**src/rtl/mips_bus_lsu.sv**
```systemverilog
// Load/store unit bridging the multicycle MIPS core to an Avalon-MM master port.
// Define MIPS_BUS_LSU_MISALIGN_TRAP_EN to fail misaligned requests without a bus cycle.
module mips_bus_lsu #(
  parameter int DATA_W     = 32,
  parameter int ADDR_W     = 32,
  parameter int WAIT_LIMIT = 0
) (
  input  logic                clk,
  input  logic                reset,
  input  logic                req_valid,
  output logic                req_ready,
  input  logic                req_write,
  input  logic [1:0]          req_size,
  input  logic                req_signed,
  input  logic [ADDR_W-1:0]   req_addr,
  input  logic [DATA_W-1:0]   req_wdata,
  output logic                resp_valid,
  output logic [DATA_W-1:0]   resp_rdata,
  output logic                resp_err,
  output logic [ADDR_W-1:0]   address,
  output logic                read,
  output logic                write,
  input  logic                waitrequest,
  output logic [DATA_W-1:0]   writedata,
  output logic [DATA_W/8-1:0] byteenable,
  input  logic [DATA_W-1:0]   readdata
);

  localparam int BE_W  = DATA_W / 8;
  localparam int OFF_W = $clog2(BE_W);

  typedef enum logic [1:0] {IDLE, BUS, RESP} state_t;

  state_t              state_reg, state_next;
  logic [ADDR_W-1:0]   address_reg;
  logic [BE_W-1:0]     byteenable_reg;
  logic [DATA_W-1:0]   writedata_reg;
  logic [DATA_W-1:0]   rdata_reg;
  logic                write_reg;
  logic                signed_reg;
  logic                err_reg;
  logic [1:0]          size_reg;
  logic [OFF_W-1:0]    off_reg;
  logic [31:0]         wait_cnt_reg;

  logic [1:0]          size_eff;
  int                  acc_off, acc_n;
  logic [BE_W-1:0]     be_next;
  logic [DATA_W-1:0]   wd_next;
  logic                trap_next;
  logic                timeout_hit;

  int                  ld_off, ld_n;
  logic [DATA_W-1:0]   raw_val;
  logic [DATA_W-1:0]   load_val;
  logic                sign_bit;

  // Request-side lane steering: value byte (n-1-i) lands on lane off+i, wrap dropped.
  always_comb begin
    size_eff = (DATA_W == 32 && req_size == 2'd3) ? 2'd2 : req_size;
    acc_off  = int'(req_addr[OFF_W-1:0]);
    acc_n    = 1 << size_eff;
    be_next  = '0;
    wd_next  = '0;
    for (int k = 0; k < BE_W; k++) begin
      if (k >= acc_off && k < acc_off + acc_n) begin
        be_next[k] = 1'b1;
        for (int b = 0; b < BE_W; b++) begin
          if (req_write && b == acc_n - 1 - (k - acc_off))
            wd_next[8*k +: 8] = req_wdata[8*b +: 8];
        end
      end
    end
`ifdef MIPS_BUS_LSU_MISALIGN_TRAP_EN
    trap_next = (acc_off & (acc_n - 1)) != 0;
`else
    trap_next = 1'b0;
`endif
  end

  assign ld_off = int'(off_reg);
  assign ld_n   = 1 << size_reg;

  // Each result byte j pulls from lane off+n-1-j (big-endian reassembly).
  generate
    for (genvar gi = 0; gi < BE_W; gi++) begin : g_load_lane
      logic [7:0] lane_byte;
      always_comb begin
        lane_byte = 8'h00;
        for (int k = 0; k < BE_W; k++) begin
          if (gi < ld_n && k == ld_off + ld_n - 1 - gi)
            lane_byte = readdata[8*k +: 8];
        end
      end
      assign raw_val[8*gi +: 8] = lane_byte;
    end
  endgenerate

  always_comb begin
    sign_bit = 1'b0;
    for (int s = 0; s <= OFF_W; s++) begin
      if (int'(size_reg) == s)
        sign_bit = raw_val[(8 << s) - 1];
    end
    load_val = raw_val;
    for (int j = 0; j < BE_W; j++) begin
      if (signed_reg && j >= ld_n)
        load_val[8*j +: 8] = {8{sign_bit}};
    end
  end

  assign timeout_hit = (WAIT_LIMIT > 0) && waitrequest &&
                       (wait_cnt_reg == 32'(WAIT_LIMIT - 1));

  always_comb begin
    state_next = state_reg;
    req_ready  = 1'b0;
    read       = 1'b0;
    write      = 1'b0;
    resp_valid = 1'b0;
    case (state_reg)
      IDLE: begin
        req_ready = 1'b1;
        if (req_valid)
          state_next = trap_next ? RESP : BUS;
      end
      BUS: begin
        read  = !write_reg;
        write = write_reg;
        if (!waitrequest || timeout_hit)
          state_next = RESP;
      end
      RESP: begin
        resp_valid = 1'b1;
        state_next = IDLE;
      end
      default: state_next = IDLE;
    endcase
  end

  always_ff @(posedge clk) begin
    if (reset) begin
      state_reg      <= IDLE;
      address_reg    <= '0;
      byteenable_reg <= '0;
      writedata_reg  <= '0;
      rdata_reg      <= '0;
      write_reg      <= 1'b0;
      signed_reg     <= 1'b0;
      err_reg        <= 1'b0;
      size_reg       <= 2'd0;
      off_reg        <= '0;
      wait_cnt_reg   <= '0;
    end else begin
      state_reg <= state_next;
      case (state_reg)
        IDLE: begin
          if (req_valid) begin
            address_reg    <= {req_addr[ADDR_W-1:OFF_W], {OFF_W{1'b0}}};
            byteenable_reg <= be_next;
            writedata_reg  <= wd_next;
            write_reg      <= req_write;
            signed_reg     <= req_signed;
            size_reg       <= size_eff;
            off_reg        <= req_addr[OFF_W-1:0];
            wait_cnt_reg   <= '0;
            rdata_reg      <= '0;
            err_reg        <= trap_next;
          end
        end
        BUS: begin
          if (timeout_hit) begin
            err_reg   <= 1'b1;
            rdata_reg <= '0;
          end else if (waitrequest) begin
            wait_cnt_reg <= wait_cnt_reg + 32'd1;
          end else begin
            rdata_reg <= write_reg ? '0 : load_val;
          end
        end
        default: ;
      endcase
    end
  end

  assign address    = address_reg;
  assign byteenable = byteenable_reg;
  assign writedata  = writedata_reg;
  assign resp_rdata = rdata_reg;
  assign resp_err   = err_reg && (state_reg == RESP);

endmodule
```
**config.mk**
```make
export PLATFORM = ihp-sg13g2
export DESIGN_NAME = mips_bus_lsu
export DESIGN_NICKNAME = d
export VERILOG_FILES = /design/src/rtl/mips_bus_lsu.sv
export SDC_FILE = /design/constraint.sdc
export NUM_CORES = 1
export LEC_CHECK = 0
export ABC_AREA = 1
export BUFFER_PORTS_ARGS = -buffer_cell sg13g2_buf_2
export CAP_MARGIN = 10
export CORE_ASPECT_RATIO = 1.4
export CORE_MARGIN = 35
export CORE_UTILIZATION = 25
export CTS_BUF_LIST = sg13g2_buf_8
export DETAILED_ROUTE_END_ITERATION = 8
export PLACE_DENSITY = 0.45
export SETUP_SLACK_MARGIN = 0.1
export SLEW_MARGIN = 20
export SYNTH_ARGS = -nofsm -noshare
export SYNTH_HDL_FRONTEND = slang
export SYNTH_SLANG_ARGS = --single-unit
```
**constraint.sdc**
```tcl
create_clock -name clk -period 2.6 [get_ports clk]
set_input_delay 0.26 -clock clk [delete_from_list [all_inputs] [get_ports clk]]
set_output_delay 0.26 -clock clk [all_outputs]
set_load 0.03 [all_outputs]
```
; ---- Word level (Yosys, flattened, before mapping)
; Cells that the tools add are included.
[word_totals]
register_bits = 106
inputBits = 104
out_inout_bits = 105
[op_classes]
addsub = 15
magnitude_cmp = 15
eq_ne = 31
shift = 2
n_mux = 59
reduce_logical = 54
[op_table]
columns = op, count
row1 = $eq 3x32->1 const A, 16
row2 = $mux 8, 40
row3 = $eq 2x32->1 const A, 8
row4 = $logic_not 32->1, 8
row5 = $lt 3x32->1 const A, 4
row6 = $sub 32x3->32, 4
row7 = $mux 32, 3
row8 = $sub 32x2->32 const B, 3
row9 = $add 3x32->32, 2
row10 = $ge 3x32->1 const A, 2
row11 = $lt 1x32->1 const A, 2
row12 = $lt 2x32->1 const A, 2
row13 = $pmux 32 s2, 1
row14 = $shl 1x2->32 const A, 2
row15 = $sub 32x3->32 const B, 2
row16 = $logic_and 1x1->1, 39
row17 = $ge 1x32->1 const A, 1
row18 = $ge 2x32->1 const A, 1
row19 = $mux 1, 11
row20 = $eq 2x2->1 const B, 4
row21 = $mux 2, 3
row22 = $sub 1x2->3 const A, 2
row23 = $sub 2x2->3 const A, 2
row24 = $ge 1x2->1 const A, 2
row25 = 9 further kinds, 12

; ---- Logic depth before layout (Yosys ltp)
; Gate-level depths: netlist of run 1.
[depth]
word_depth = 16
ltp_mapped = 19
ltp_nobuf = 17

; ---- Least setup slack after synthesis of run 1
; OpenSTA, ideal clock, no wires.
[synth_timing]
path_type = reg-to-reg
startpoint = register size_reg[1]
endpoint = register rdata_reg[22], in the netlist resp_rdata[22]
setup_ns = 0.128
arrival_time_ns = 1.302
slack_ns = 1.170
stages_incl_launch_ff = 20
n_path_buf = 2
period_less_slack_ns = 1.430
cell_sequence = dfrbpq_1 > inv_2 > nand2_1 > nand2_2 > nand2_2 > nand2_1 > inv_1 > nand2_2 > inv_4 > nand2_1 > nor2b_2 > nor2b_1 > nor2b_1 > nand2_1 > nand3_1 > buf_4 > buf_16 > nand2_2 > nand2_2 > a21oi_2
[synth_via]
elab_chain_len = 16
elab_cells_between_ends = 70
classes_between = add/sub: 5 / order compare: 5 / eq/ne: 14 / shift: 1 / mux: 23 / reduce/logical: 22
[synth_lines]
columns = element, line
row1 = from (decl), 42  ; logic [1:0] size_reg;
row2 = from (signal assigned), 164  ; size_reg <= size_eff;
row3 = $shl 1x2->32, 82  ; assign ld_n = 1 << size_reg;
row4 = $add 3x32->32, 91  ; if (gi < ld_n && k == ld_off + ld_n - 1 - gi)
row5 = $sub 32x2->32, 91
row6 = $sub 32x2->32 or $logic_not 32->1 (tied branches), 91
row7 = $logic_not 32->1 or $logic_and 1x1->1 (tied branches), 91
row8 = $logic_and 1x1->1 or $mux 8 (tied branches), 91
row9 = $mux 8 (3 in series), 91
row10 = $mux 8 or $mux 1 (tied branches), "91, 102"
row11 = $mux 1 (2 in series), 102  ; if (int'(size_reg) == s)
row12 = $mux 8 *, 107  ; if (signed_reg && j >= ld_n)
row13 = $mux 32 *, 178  ; rdata_reg <= write_reg ? '0 : load_val;
row14 = $mux 32 *, 175  ; end else if (waitrequest) begin
row15 = $pmux 32 s2 *, 156  ; case (state_reg)
row16 = to (signal assigned), 178
row17 = to (decl), 38  ; logic [DATA_W-1:0] rdata_reg;
; Every way passes the cells marked *; elsewhere a longest branch is shown, timed or not. The select of a mux whose other input is x is not followed.
; A chain may end at the register's enable or synchronous reset.

; ---- Worst setup path after layout of run 1
[layout_timing]
startpoint = register size_reg[0]
endpoint = register rdata_reg[21], in the netlist resp_rdata[21]
; Same word-level chain as after synthesis.

==> metrics.cfg, run 1 <==
[run_status]
status = finished, violations left
violations = max-fanout violations

[floorplan]
core_sq_mm = 0.04515
io-pin-count = 209
num_tap_cells = 0
start_util_pct = 25.52
die_h_microns = 324.0
dieWidth_microns = 251.4
die_area_sq_mm = 0.08147
rows = 66

[final_layout]
fillCellCount = 3159
synthToLayoutAreaGrowth_pct = 26.35
fin_nets = 1303
drive_above_1_share_pct = 22.11
diodes = 0

[setup_path]
cp.required_ns = 2.72
worst_path_max_delay_cell = nor3_2
crit_top_cell = nand2_1
worstPathArrival_ns = 2.18
worst-setup-path-type = flop to flop
crit_chain = nor2_2, nand2_1, nand2_1, nor3_2, a21oi_2, nand3_1, nand2_1, nand2_1, nand3_1, buf_1, nand2_1, nand2_1, a21oi_1
crit_buf_inv = 1
cp-end-kind = flop
slowest_delay_ns = 0.32
critPathMaxFanout = 8
start_kind = flop
cp_top_family = simple AND/OR/NAND/NOR gates

[routing]
drt_pass1_iterations = 4
wl_per_cell_microns = 32.11
drtIter0Drc = 309
via_per_inst = 5.528
routed_wl_microns = 38630
ant_nets = 0
vias = 6650
drc = 0

[place]
gp_congestion = 0.5605
hpwl_microns = 32820
io_buffers = 205

[cts]
clock_path_buffers = 2
clock_latency_ns = 0.25
cts-resized-gates = 0
clk_pin_slew_worst_paths_ns = 0.04
clock_tree.root_cell = buf_8
cts_setup_buffers = 0
cts_hold_repair.buffers = 0
cts_tree = done
cts_sinks = 106
htreeDepth = 4
cts_made_buffers = 17

[timing]
whs_ns = 0.1845
fin_crit_sh_pct = 79.33
setup-tns-final_ns = 0
clock_skew_ns = 0.005662
fmax_ghz = 0.4848
rsz0062_at_grt = no
tightest_slew_ns = 0.5537
setup_viol = 0
hold_violations = 0
final_max_slew_viol_count = 0
relSlewSlack_pct = 77.92
drv_fanout = 1
min_period_ns = 2.063

[synth]
netlist.area_leader.share_pct = 45.07
ys_seq_elements = 106
synthTopCellsByCount = nand2_1, dfrbpq_1, a21oi_1, inv_1, o21ai_1
synthDistinctLibCells = 30
synth_area_sq_mm = 0.01152
synthFlopType = dfrbpq_1
synthCells = 860
yosysMostFrequentCell = nand2_1
yosysSeqAreaShare_pct = 45.07
synth_warnings = 1
syn-mean-instance-area_sq_um = 13.40
yosys-top-cells-area = dfrbpq_1, nand2_1, a21oi_1
yosysTopAreaCell = dfrbpq_1

[pwr]
irDropWorstVdd_mv = 14.35
power_frac_clock_pct = 23.6
p_per_area_mw_per_mm2 = 266.3
seqPwrFrac_pct = 60.3
combPwrFrac_pct = 16.1
power.leakage_nw = 1942
swShare_pct = 22.85
power.switching_w = 0.0008857
p_int_w = 0.002989

[job]
cap_violations = 0

[global_routing]
antenna_found_initial = 0
grt_max_degree = 17
gr-usage-all-layers_pct = 6.171
grt_pass1_wl_microns = 54140
grt_pass1_vias = 6892
grt_overflow_total = 0

[hold_path]
min_path_type = primary input to flop

==> cells by family after synthesis <==
| logic type | share of synthesized area (%) |
|---|---|
| buf+inv | 8.473 |
| flops | 45.07 |
| simple gates | 27.48 |
| compound gates | 18.84 |
| other cells | 0.1260 |
==> stage by stage <==
stage / area, sq um / setup slack, ns / std cells / utilization [%] / power [W]
global placement: 14120 / 0.5912 / 1180 / 31.28 / 0.002998
finish: 14560 / 0.5374 / 1203 / 32.24 / 0.003876
detailed placement: 14120 / 0.5393 / 1180 / 31.28 / 0.002996
global route: 14560 / 0.3131 / 1203 / 32.24 / 0.004055
CTS: 14560 / 0.5184 / 1203 / 32.24 / 0.003932
floorplan: 12300 / 1.170 / 967 / - / 0.002725
==> path summary, 6_finish.rpt <==
| kind | startpoint | end | slack (ns) | cells past startpoint |
|---|---|---|---|---|
| setup / recovery | size_reg[0] | resp_rdata[21] | 0.54 | 13 |
| hold / removal | reset | resp_rdata[0] | 0.18 | 2 |
| setup reg to reg | size_reg[0] | resp_rdata[21] | 0.54 | 13 |
| hold reg to reg | address[26] | address[26] | 0.29 | 2 |
==> power groups by stage <==
stage	clock network, W	logic [W]	registers, W
floorplan	0	0.000302	0.00242
global placement	0	0.000638	0.00236
detailed placement	0	0.000634	0.00236
CTS	0.000959	0.000635	0.00234
global route	0.00102	0.000697	0.00234
finish	0.000915	0.000624	0.00234
==> metal layers <==
metal / wire [microns] / up-vias / share of wire [%] / track usage [%]
Metal4: 969 / 0 / 2.5 / 0.1190
Metal1: - / 3501 / - / -
Metal2: 20070 / 3021 / 52 / 14.91
Metal5: 0 / - / 0 / 0
Metal3: 17590 / 128 / 46 / 10.06
==> final cells by class <==
cell class | count | area [sq um] | area share, %
multi-input combinational | 611 | 5338 | 36.67
sequential | 106 | 5193 | 35.67
timing repair buffer | 271 | 2339 | 16.07
tie | 109 | 791.1 | 5.434
inverter | 83 | 462.7 | 3.178
clock buffer | 17 | 401.0 | 2.755
clock inverter | 6 | 32.66 | 0.2244
==> placed cells by master (no fill, tap or decap), types with 3 or more instances in the layout <==
cell / instances
nand2_1: 253
buf_2: 205
dfrbpq_1: 106
tiehi: 106
a21oi_1: 103
inv_1: 85
buf_1: 66
o21ai_1: 56
nor2_1: 45
a22oi_1: 27
nand4_1: 25
nand2_2: 24
nand3_1: 20
a221oi_1: 19
buf_8: 17
a21oi_2: 11
nor2b_1: 6
and2_1: 4
nor3_1: 4
nor4_1: 4
nor2_2: 3
inv_2: 3
and3_1: 3
tielo: 3
Note: power is estimated with default switching activity, not from simulation.
==> run 2, diff against run 1 <==
Settings changed: PLACE_DENSITY 0.45 to 0.46.
Clock period 2.6 ns to 1.87 ns, I/O delays scaled along.
==> run 2 against run 1 <==
- via count grew 0.66%
- utilization grew 0.33 points
- the run still ends with max-fanout violations unresolved
- sequential power grew 39%
- register-to-register slack lost 0.27 ns
- highest routed layer is now Metal5
- sequential share of layout area shrank 0.34 points
==> metrics.cfg, run 2 (synthesized netlist as in run 1, its figures left out) <==
[pwr]
p_int_w = 0.004167  ; was 0.002989 W
combPwrFrac_pct = 16.4  ; was 16.1%
irDropWorstVdd_mv = 10.24  ; was 14.35 mV
swShare_pct = 22.88  ; was 22.85%
power.switching_w = 0.001237  ; was 0.0008857 W
power_frac_clock_pct = 23.5  ; was 23.6%
seqPwrFrac_pct = 60.2  ; was 60.3%
power.leakage_nw = 1931  ; was 1942 nW
p_per_area_mw_per_mm2 = 367.6  ; was 266.3 mW/mm^2
power.total_w = 0.005406  ; was 0.003876 W

[timing]
tightest_slew_ns = 0.3244  ; was 0.5537 ns
setup-tns-final_ns = 0  ; unchanged
fmax_ghz = 0.6240  ; was 0.4848 GHz
final_max_slew_viol_count = 0  ; unchanged
drv_fanout = 1  ; unchanged
hold_violations = 0  ; unchanged
min_period_ns = 1.603  ; was 2.063 ns
fin_crit_sh_pct = 85.70  ; was 79.33%
rsz0062_at_grt = no  ; unchanged
relSlewSlack_pct = 87.06  ; was 77.92%
clock_skew_ns = 0.003858  ; was 0.005662 ns
setup_viol = 0  ; unchanged

[final_layout]
diodes = 0  ; unchanged
drive_above_1_share_pct = 23.17  ; was 22.11%
design_area_sq_mm = 0.01471  ; was 0.01456 sq mm
mostFrequentLayoutCells = nand2_1, buf_2, tiehi, dfrbpq_1, a21oi_1  ; was nand2_1, buf_2, dfrbpq_1, tiehi, a21oi_1
mostFrequentLayoutCell = nand2_1  ; unchanged
synthToLayoutAreaGrowth_pct = 27.65  ; was 26.35%
fin_nets = 1317  ; was 1,303
fillCellCount = 3190  ; was 3,159

[setup_path]
start_kind = flop  ; unchanged
worst_path_max_delay_cell = dfrbpq_2  ; was nor3_2
worstPathArrival_ns = 1.72  ; was 2.18 ns
critPathMaxFanout = 7  ; was 8
cp-end-kind = flop  ; unchanged
crit_chain = inv_2, nand3_1, nand2_2, nand2_1, inv_1, nand2_2, inv_4, nand2_1, nor2b_2, nor2b_1, nor2b_1, nand2_1, nand3_1, buf_4, buf_4, nand2_1, nand2_1, a21oi_1  ; was nor2_2, nand2_1, nand2_1, nor3_2, a21oi_2, nand3_1, nand2_1, nand2_1, nand3_1, buf_1, nand2_1, nand2_1, a21oi_1
cp.required_ns = 1.99  ; was 2.72 ns
crit_top_cell = nand2_1  ; unchanged
worst-setup-path-type = flop to flop  ; unchanged
slowest_delay_ns = 0.21  ; was 0.32 ns

[global_routing]
grt_pass1_vias = 7029  ; was 6,892
grt_pass1_wl_microns = 55220  ; was 54,140 microns
antenna_found_initial = 0  ; unchanged
grt_overflow_total = 0  ; unchanged
grt_max_degree = 17  ; unchanged
gr-usage-all-layers_pct = 6.272  ; was 6.171%

[routing]
drt_pass1_iterations = 5  ; was 4
wl_per_cell_microns = 32.10  ; was 32.11 microns
metal4_length_microns = 630  ; was 969 microns
drtIter0Drc = 331  ; was 309
vias = 6694  ; was 6,650
via_per_inst = 5.500  ; was 5.528
wl_metal3_microns = 17520  ; was 17,590 microns
drc = 0  ; unchanged
metal2_length_microns = 20910  ; was 20,070 microns
routed.top_layer = Metal5  ; was Metal4
routed_wl_microns = 39060  ; was 38,630 microns
ant_nets = 0  ; unchanged

[floorplan]
dieWidth_microns = 251.4  ; unchanged
die_h_microns = 324.0  ; unchanged
rows = 66  ; unchanged
core_sq_mm = 0.04515  ; unchanged
io-pin-count = 209  ; unchanged
start_util_pct = 25.52  ; unchanged
num_tap_cells = 0  ; unchanged
die_area_sq_mm = 0.08147  ; unchanged

[run_status]
status = finished, violations left  ; unchanged
violations = max-fanout violations  ; unchanged

[cts]
clk_pin_slew_worst_paths_ns = 0.03  ; was 0.04 ns
clock_tree.root_cell = buf_8  ; unchanged
clock_path_buffers = 2  ; unchanged
cts_made_buffers = 17  ; unchanged
cts_tree = done  ; unchanged
clock_latency_ns = 0.24  ; was 0.25 ns
htreeDepth = 4  ; unchanged
cts_sinks = 106  ; unchanged

[hold_path]
min_path_type = primary input to flop  ; unchanged

[place]
hpwl_microns = 33090  ; was 32,820 microns
gp_congestion = 0.5658  ; was 0.5605
place_area_sq_mm = 0.01425  ; was 0.01412 sq mm
io_buffers = 205  ; unchanged

[job]
cap_violations = 0  ; unchanged

[run 2: power groups by stage]
stage	combinational, W	clock, W	sequential (W)
floorplan	0.000420	0	0.00337
global placement	0.000894	0	0.00328
detailed placement	0.000888	0	0.00329
CTS	0.000891	0.00133	0.00325
global route	0.000984	0.00140	0.00326
finish	0.000884	0.00127	0.00325
[run 2: critical path, delay by kind of cell (launching register included)]
kind / cells / cell delay, ns
flops: 1 / 0.21
buf+inv: 5 / 0.37
simple gates: 12 / 0.84
compound gates: 1 / 0.06
[run 2: layout make-up]
class                   instances  area [sq um]  area share [%]
clock buffers                  17         401.0           2.726
repair buffers                285          2477           16.84
multi-input cells             611          5345           36.34
clock inverters                 6         32.66          0.2221
inverters                      83         464.5           3.158
tie cells                     109         791.1           5.379
flip-flops and latches        106          5196           35.33
[run 2: layer usage]
layer,global-route usage (%),up-vias
Metal3,10.16,118
Metal4,0,2
Metal1,-,3527
Metal5,0,-
Metal2,15.36,3047
[run 2: path summary, 6_finish.rpt]
kind | slack (ns) | to | cells past startpoint | start
min | 0.13 | state_reg[0] | 3 | waitrequest
min reg2reg | 0.29 | address[9] | 2 | address[9]
max reg2reg | 0.27 | resp_rdata[16] | 18 | size_reg[1]
max | 0.27 | resp_rdata[16] | 18 | size_reg[1]
[run 2: repair_timing]
| item | CTS | global route |
|---|---|---|
| endpoints found under the setup margin | 0 | 21 |
| resized for setup | 0 | 7 |
| setup buffers | 0 | 1 |
| hold buffers | 0 | 0 |
[run 2: stage by stage]
stage | setup slack [ns] | utilization (%) | cells | hold slack (ns)
after floorplan | 0.4400 | - | 967 | 0.2761
after global placement | 0.1749 | 31.56 | 1193 | 0.2746
after detailed placement | 0.1327 | 31.56 | 1193 | 0.2797
after CTS | 0.1131 | 32.52 | 1216 | 0.09691
after global routing | 0.1000 | 32.58 | 1217 | 0.1039
final | 0.2674 | 32.58 | 1217 | 0.1262
==> run 3, diff against run 2 <==
Settings changed: CELL_PAD_IN_SITES_DETAIL_PLACEMENT set to 0, CELL_PAD_IN_SITES_GLOBAL_PLACEMENT set to 1, CTS_BUF_LIST sg13g2_buf_8 to not set, PLACE_DENSITY 0.46 to 0.58.
==> run 3 against run 2 <==
- the flow still finishes with violations (max-fanout violations)
- first-iteration DRC count is 20% lower
- non-clock buffer count up 4
- count of clock-buffer cells in the layout did not move
- final area is 2.5% higher
- clock power up 57%
- sequential power is essentially flat
- register-to-register slack hardly changed
- via count decreased by 0.48%
- largest power group unchanged
- critical path type unchanged
- combinational power is essentially flat
- final cell count increased by 0.33%
- power increased by 13%
==> metrics.cfg, run 3 (synthesized netlist as in run 1, its figures left out) <==
[run_status]
status = finished, violations left  ; unchanged
violations = max-fanout violations  ; unchanged

[pwr]
seqPwrFrac_pct = 53.1  ; was 60.2%
p_int_w = 0.004790  ; was 0.004167 W
p_per_area_mw_per_mm2 = 406.8  ; was 367.6 mW/mm^2
power.switching_w = 0.001342  ; was 0.001237 W
power_frac_clock_pct = 32.6  ; was 23.5%
irDropWorstVdd_mv = 5.642  ; was 10.24 mV
combPwrFrac_pct = 14.4  ; was 16.4%
swShare_pct = 21.88  ; was 22.88%
power.leakage_nw = 1919  ; was 1931 nW

[routing]
drtIter0Drc = 265  ; was 331
ant_nets = 0  ; unchanged
wl_per_cell_microns = 31.73  ; was 32.10 microns
drc = 0  ; unchanged
wl_metal3_microns = 17250  ; was 17,520 microns
vias = 6662  ; was 6,694
via_per_inst = 5.456  ; was 5.500
drt_pass1_iterations = 4  ; was 5
routed_wl_microns = 38740  ; was 39,060 microns
metal2_length_microns = 20900  ; was 20,910 microns
metal4_length_microns = 592  ; was 630 microns

[cts]
clk_pin_slew_worst_paths_ns = 0.03  ; about the same
clock_latency_ns = 0.31  ; was 0.24 ns
cts_tree = done  ; unchanged
cts_hold_repair.buffers = 0  ; unchanged
cts_sinks = 106  ; unchanged
cts_made_buffers = 17  ; unchanged
clock_path_buffers = 2  ; unchanged
htreeDepth = 4  ; unchanged
clock_tree.root_cell = buf_8  ; unchanged

[setup_path]
worst-setup-path-type = flop to flop  ; unchanged
cp-end-kind = flop  ; unchanged
worst_r2r_endpoint = resp_rdata[17]  ; was resp_rdata[16]
r2r_slack_ns = 0.27  ; about the same
crit_buf_inv = 5  ; unchanged
cp.required_ns = 2.05  ; was 1.99 ns
worstRegToRegCells = 18  ; unchanged
start_kind = flop  ; unchanged
crit_chain = inv_2, nand3_1, nand2_2, nand2_1, inv_1, nand2_2, inv_4, nand2_1, nor2b_2, nor2b_1, nor2b_1, nand2_1, nand3_1, buf_2, buf_4, nand2_1, nand2_1, a21oi_1  ; was inv_2, nand3_1, nand2_2, nand2_1, inv_1, nand2_2, inv_4, nand2_1, nor2b_2, nor2b_1, nor2b_1, nand2_1, nand3_1, buf_4, buf_4, nand2_1, nand2_1, a21oi_1
critPathMaxFanout = 7  ; unchanged
worst_path_max_delay_cell = dfrbpq_2  ; unchanged
cp_top_family = simple AND/OR/NAND/NOR gates  ; unchanged
slowest_delay_ns = 0.21  ; about the same
worstPathArrival_ns = 1.78  ; was 1.72 ns
crit_cells = 18  ; unchanged
r2r_start = size_reg[1]  ; unchanged
crit_top_cell = nand2_1  ; unchanged

[floorplan]
num_tap_cells = 0  ; unchanged
start_util_pct = 25.52  ; unchanged
dieWidth_microns = 251.4  ; unchanged
die_h_microns = 324.0  ; unchanged
core_sq_mm = 0.04515  ; unchanged
io-pin-count = 209  ; unchanged
rows = 66  ; unchanged
die_area_sq_mm = 0.08147  ; unchanged

[timing]
final_max_slew_viol_count = 0  ; unchanged
min_period_ns = 1.600  ; was 1.603 ns
layout_setup_ws_ns = 0.2697  ; was 0.2674 ns
relSlewSlack_pct = 86.89  ; was 87.06%
fin_crit_sh_pct = 85.58  ; was 85.70%
setup_viol = 0  ; unchanged
fmax_ghz = 0.6249  ; was 0.6240 GHz
rsz0062_at_grt = no  ; unchanged
setup-tns-final_ns = 0  ; unchanged
drv_fanout = 1  ; unchanged
hold_violations = 0  ; unchanged
clock_skew_ns = 0.005707  ; was 0.003858 ns
tightest_slew_ns = 0.3287  ; was 0.3244 ns

[global_routing]
gr-usage-all-layers_pct = 6.257  ; was 6.272%
antenna_found_initial = 0  ; unchanged
grt_pass1_vias = 6950  ; was 7,029
grt_overflow_total = 0  ; unchanged
grt_max_degree = 17  ; unchanged
grt_pass1_wl_microns = 55090  ; was 55,220 microns

[job]
cap_violations = 0  ; unchanged

[hold_path]
whs_path_depth = 3  ; unchanged
hold_path_end = state_reg[0]  ; unchanged
min_path_type = primary input to flop  ; unchanged
min_from = waitrequest  ; unchanged

[place]
io_buffers = 205  ; unchanged
hpwl_microns = 32750  ; was 33,090 microns
gp_congestion = 0.5537  ; was 0.5658
place_area_sq_mm = 0.01425  ; about the same
pre_cts_slack_ns = 0.1013  ; was 0.1327 ns

[final_layout]
mostFrequentLayoutCells = nand2_1, buf_2, tiehi, dfrbpq_1, a21oi_1  ; unchanged
fillCellCount = 3153  ; was 3,190
design_area_sq_mm = 0.01508  ; was 0.01471 sq mm
fin_nets = 1321  ; was 1,317
mostFrequentLayoutCell = nand2_1  ; unchanged
synthToLayoutAreaGrowth_pct = 30.85  ; was 27.65%
diodes = 0  ; unchanged
drive_above_1_share_pct = 22.93  ; was 23.17%
fin_util_pct = 33.39  ; was 32.58%

==> run 3: final cells by class <==
class                      count  area, sq um  area share, %
sequential                   106         5196          34.47
timing repair buffer         289         2497          16.56
inverter                      83        464.5          3.081
clock inverter                 6        32.66         0.2166
multi-input combinational    611         5345          35.46
clock buffer                  17        749.3          4.971
tie                          109        791.1          5.247
==> run 3: layer usage <==
layer	GRT usage, %	part of all wire [%]
Metal2	15.45	54
Metal3	9.987	45
Metal4	0.06209	1.5
Metal5	0	0
==> run 3: per-stage QoR <==
| step | power, W | hold slack [ns] | instances |
|---|---|---|---|
| 2_1_floorplan | 0.003789 | 0.2761 | 967 |
| 3_3_place_gp | 0.004174 | 0.2747 | 1195 |
| 3_5_place_dp | 0.004172 | 0.2782 | 1195 |
| 4_1_cts | 0.006213 | 0.02548 | 1218 |
| 5_1_grt | 0.006405 | 0.02855 | 1221 |
| 6_report | 0.006133 | 0.05930 | 1221 |
==> run 3: worst max path at each step <==
stage                            from              to
after CTS                 size_reg[1]  resp_rdata[17]
final                     size_reg[1]  resp_rdata[17]
after detailed placement  size_reg[1]  resp_rdata[17]
after global routing      size_reg[1]  resp_rdata[20]
after global placement    size_reg[1]  resp_rdata[29]
after floorplan           size_reg[1]  resp_rdata[22]
==> run 3: repair_timing <==
item                       CTS  global route
resized for setup            2             6
pin swaps                    0             2
setup endpoints to repair    8            24
setup buffers                0             3
==> run 3: power by group through the flow <==
| stage | sequential [W] | clock [W] | combinational, W |
|---|---|---|---|
| 2_1_floorplan | 0.00337 | 0 | 0.000420 |
| 3_3_place_gp | 0.00328 | 0 | 0.000893 |
| 3_5_place_dp | 0.00328 | 0 | 0.000888 |
| 4_1_cts | 0.00325 | 0.00207 | 0.000892 |
| 5_1_grt | 0.00326 | 0.00216 | 0.000990 |
| 6_report | 0.00325 | 0.00200 | 0.000882 |
==> run 3: worst min-delay path: stages <==
cell     delay (ns)
buf_2          0.06
nand2_1        0.04
a21oi_1        0.05
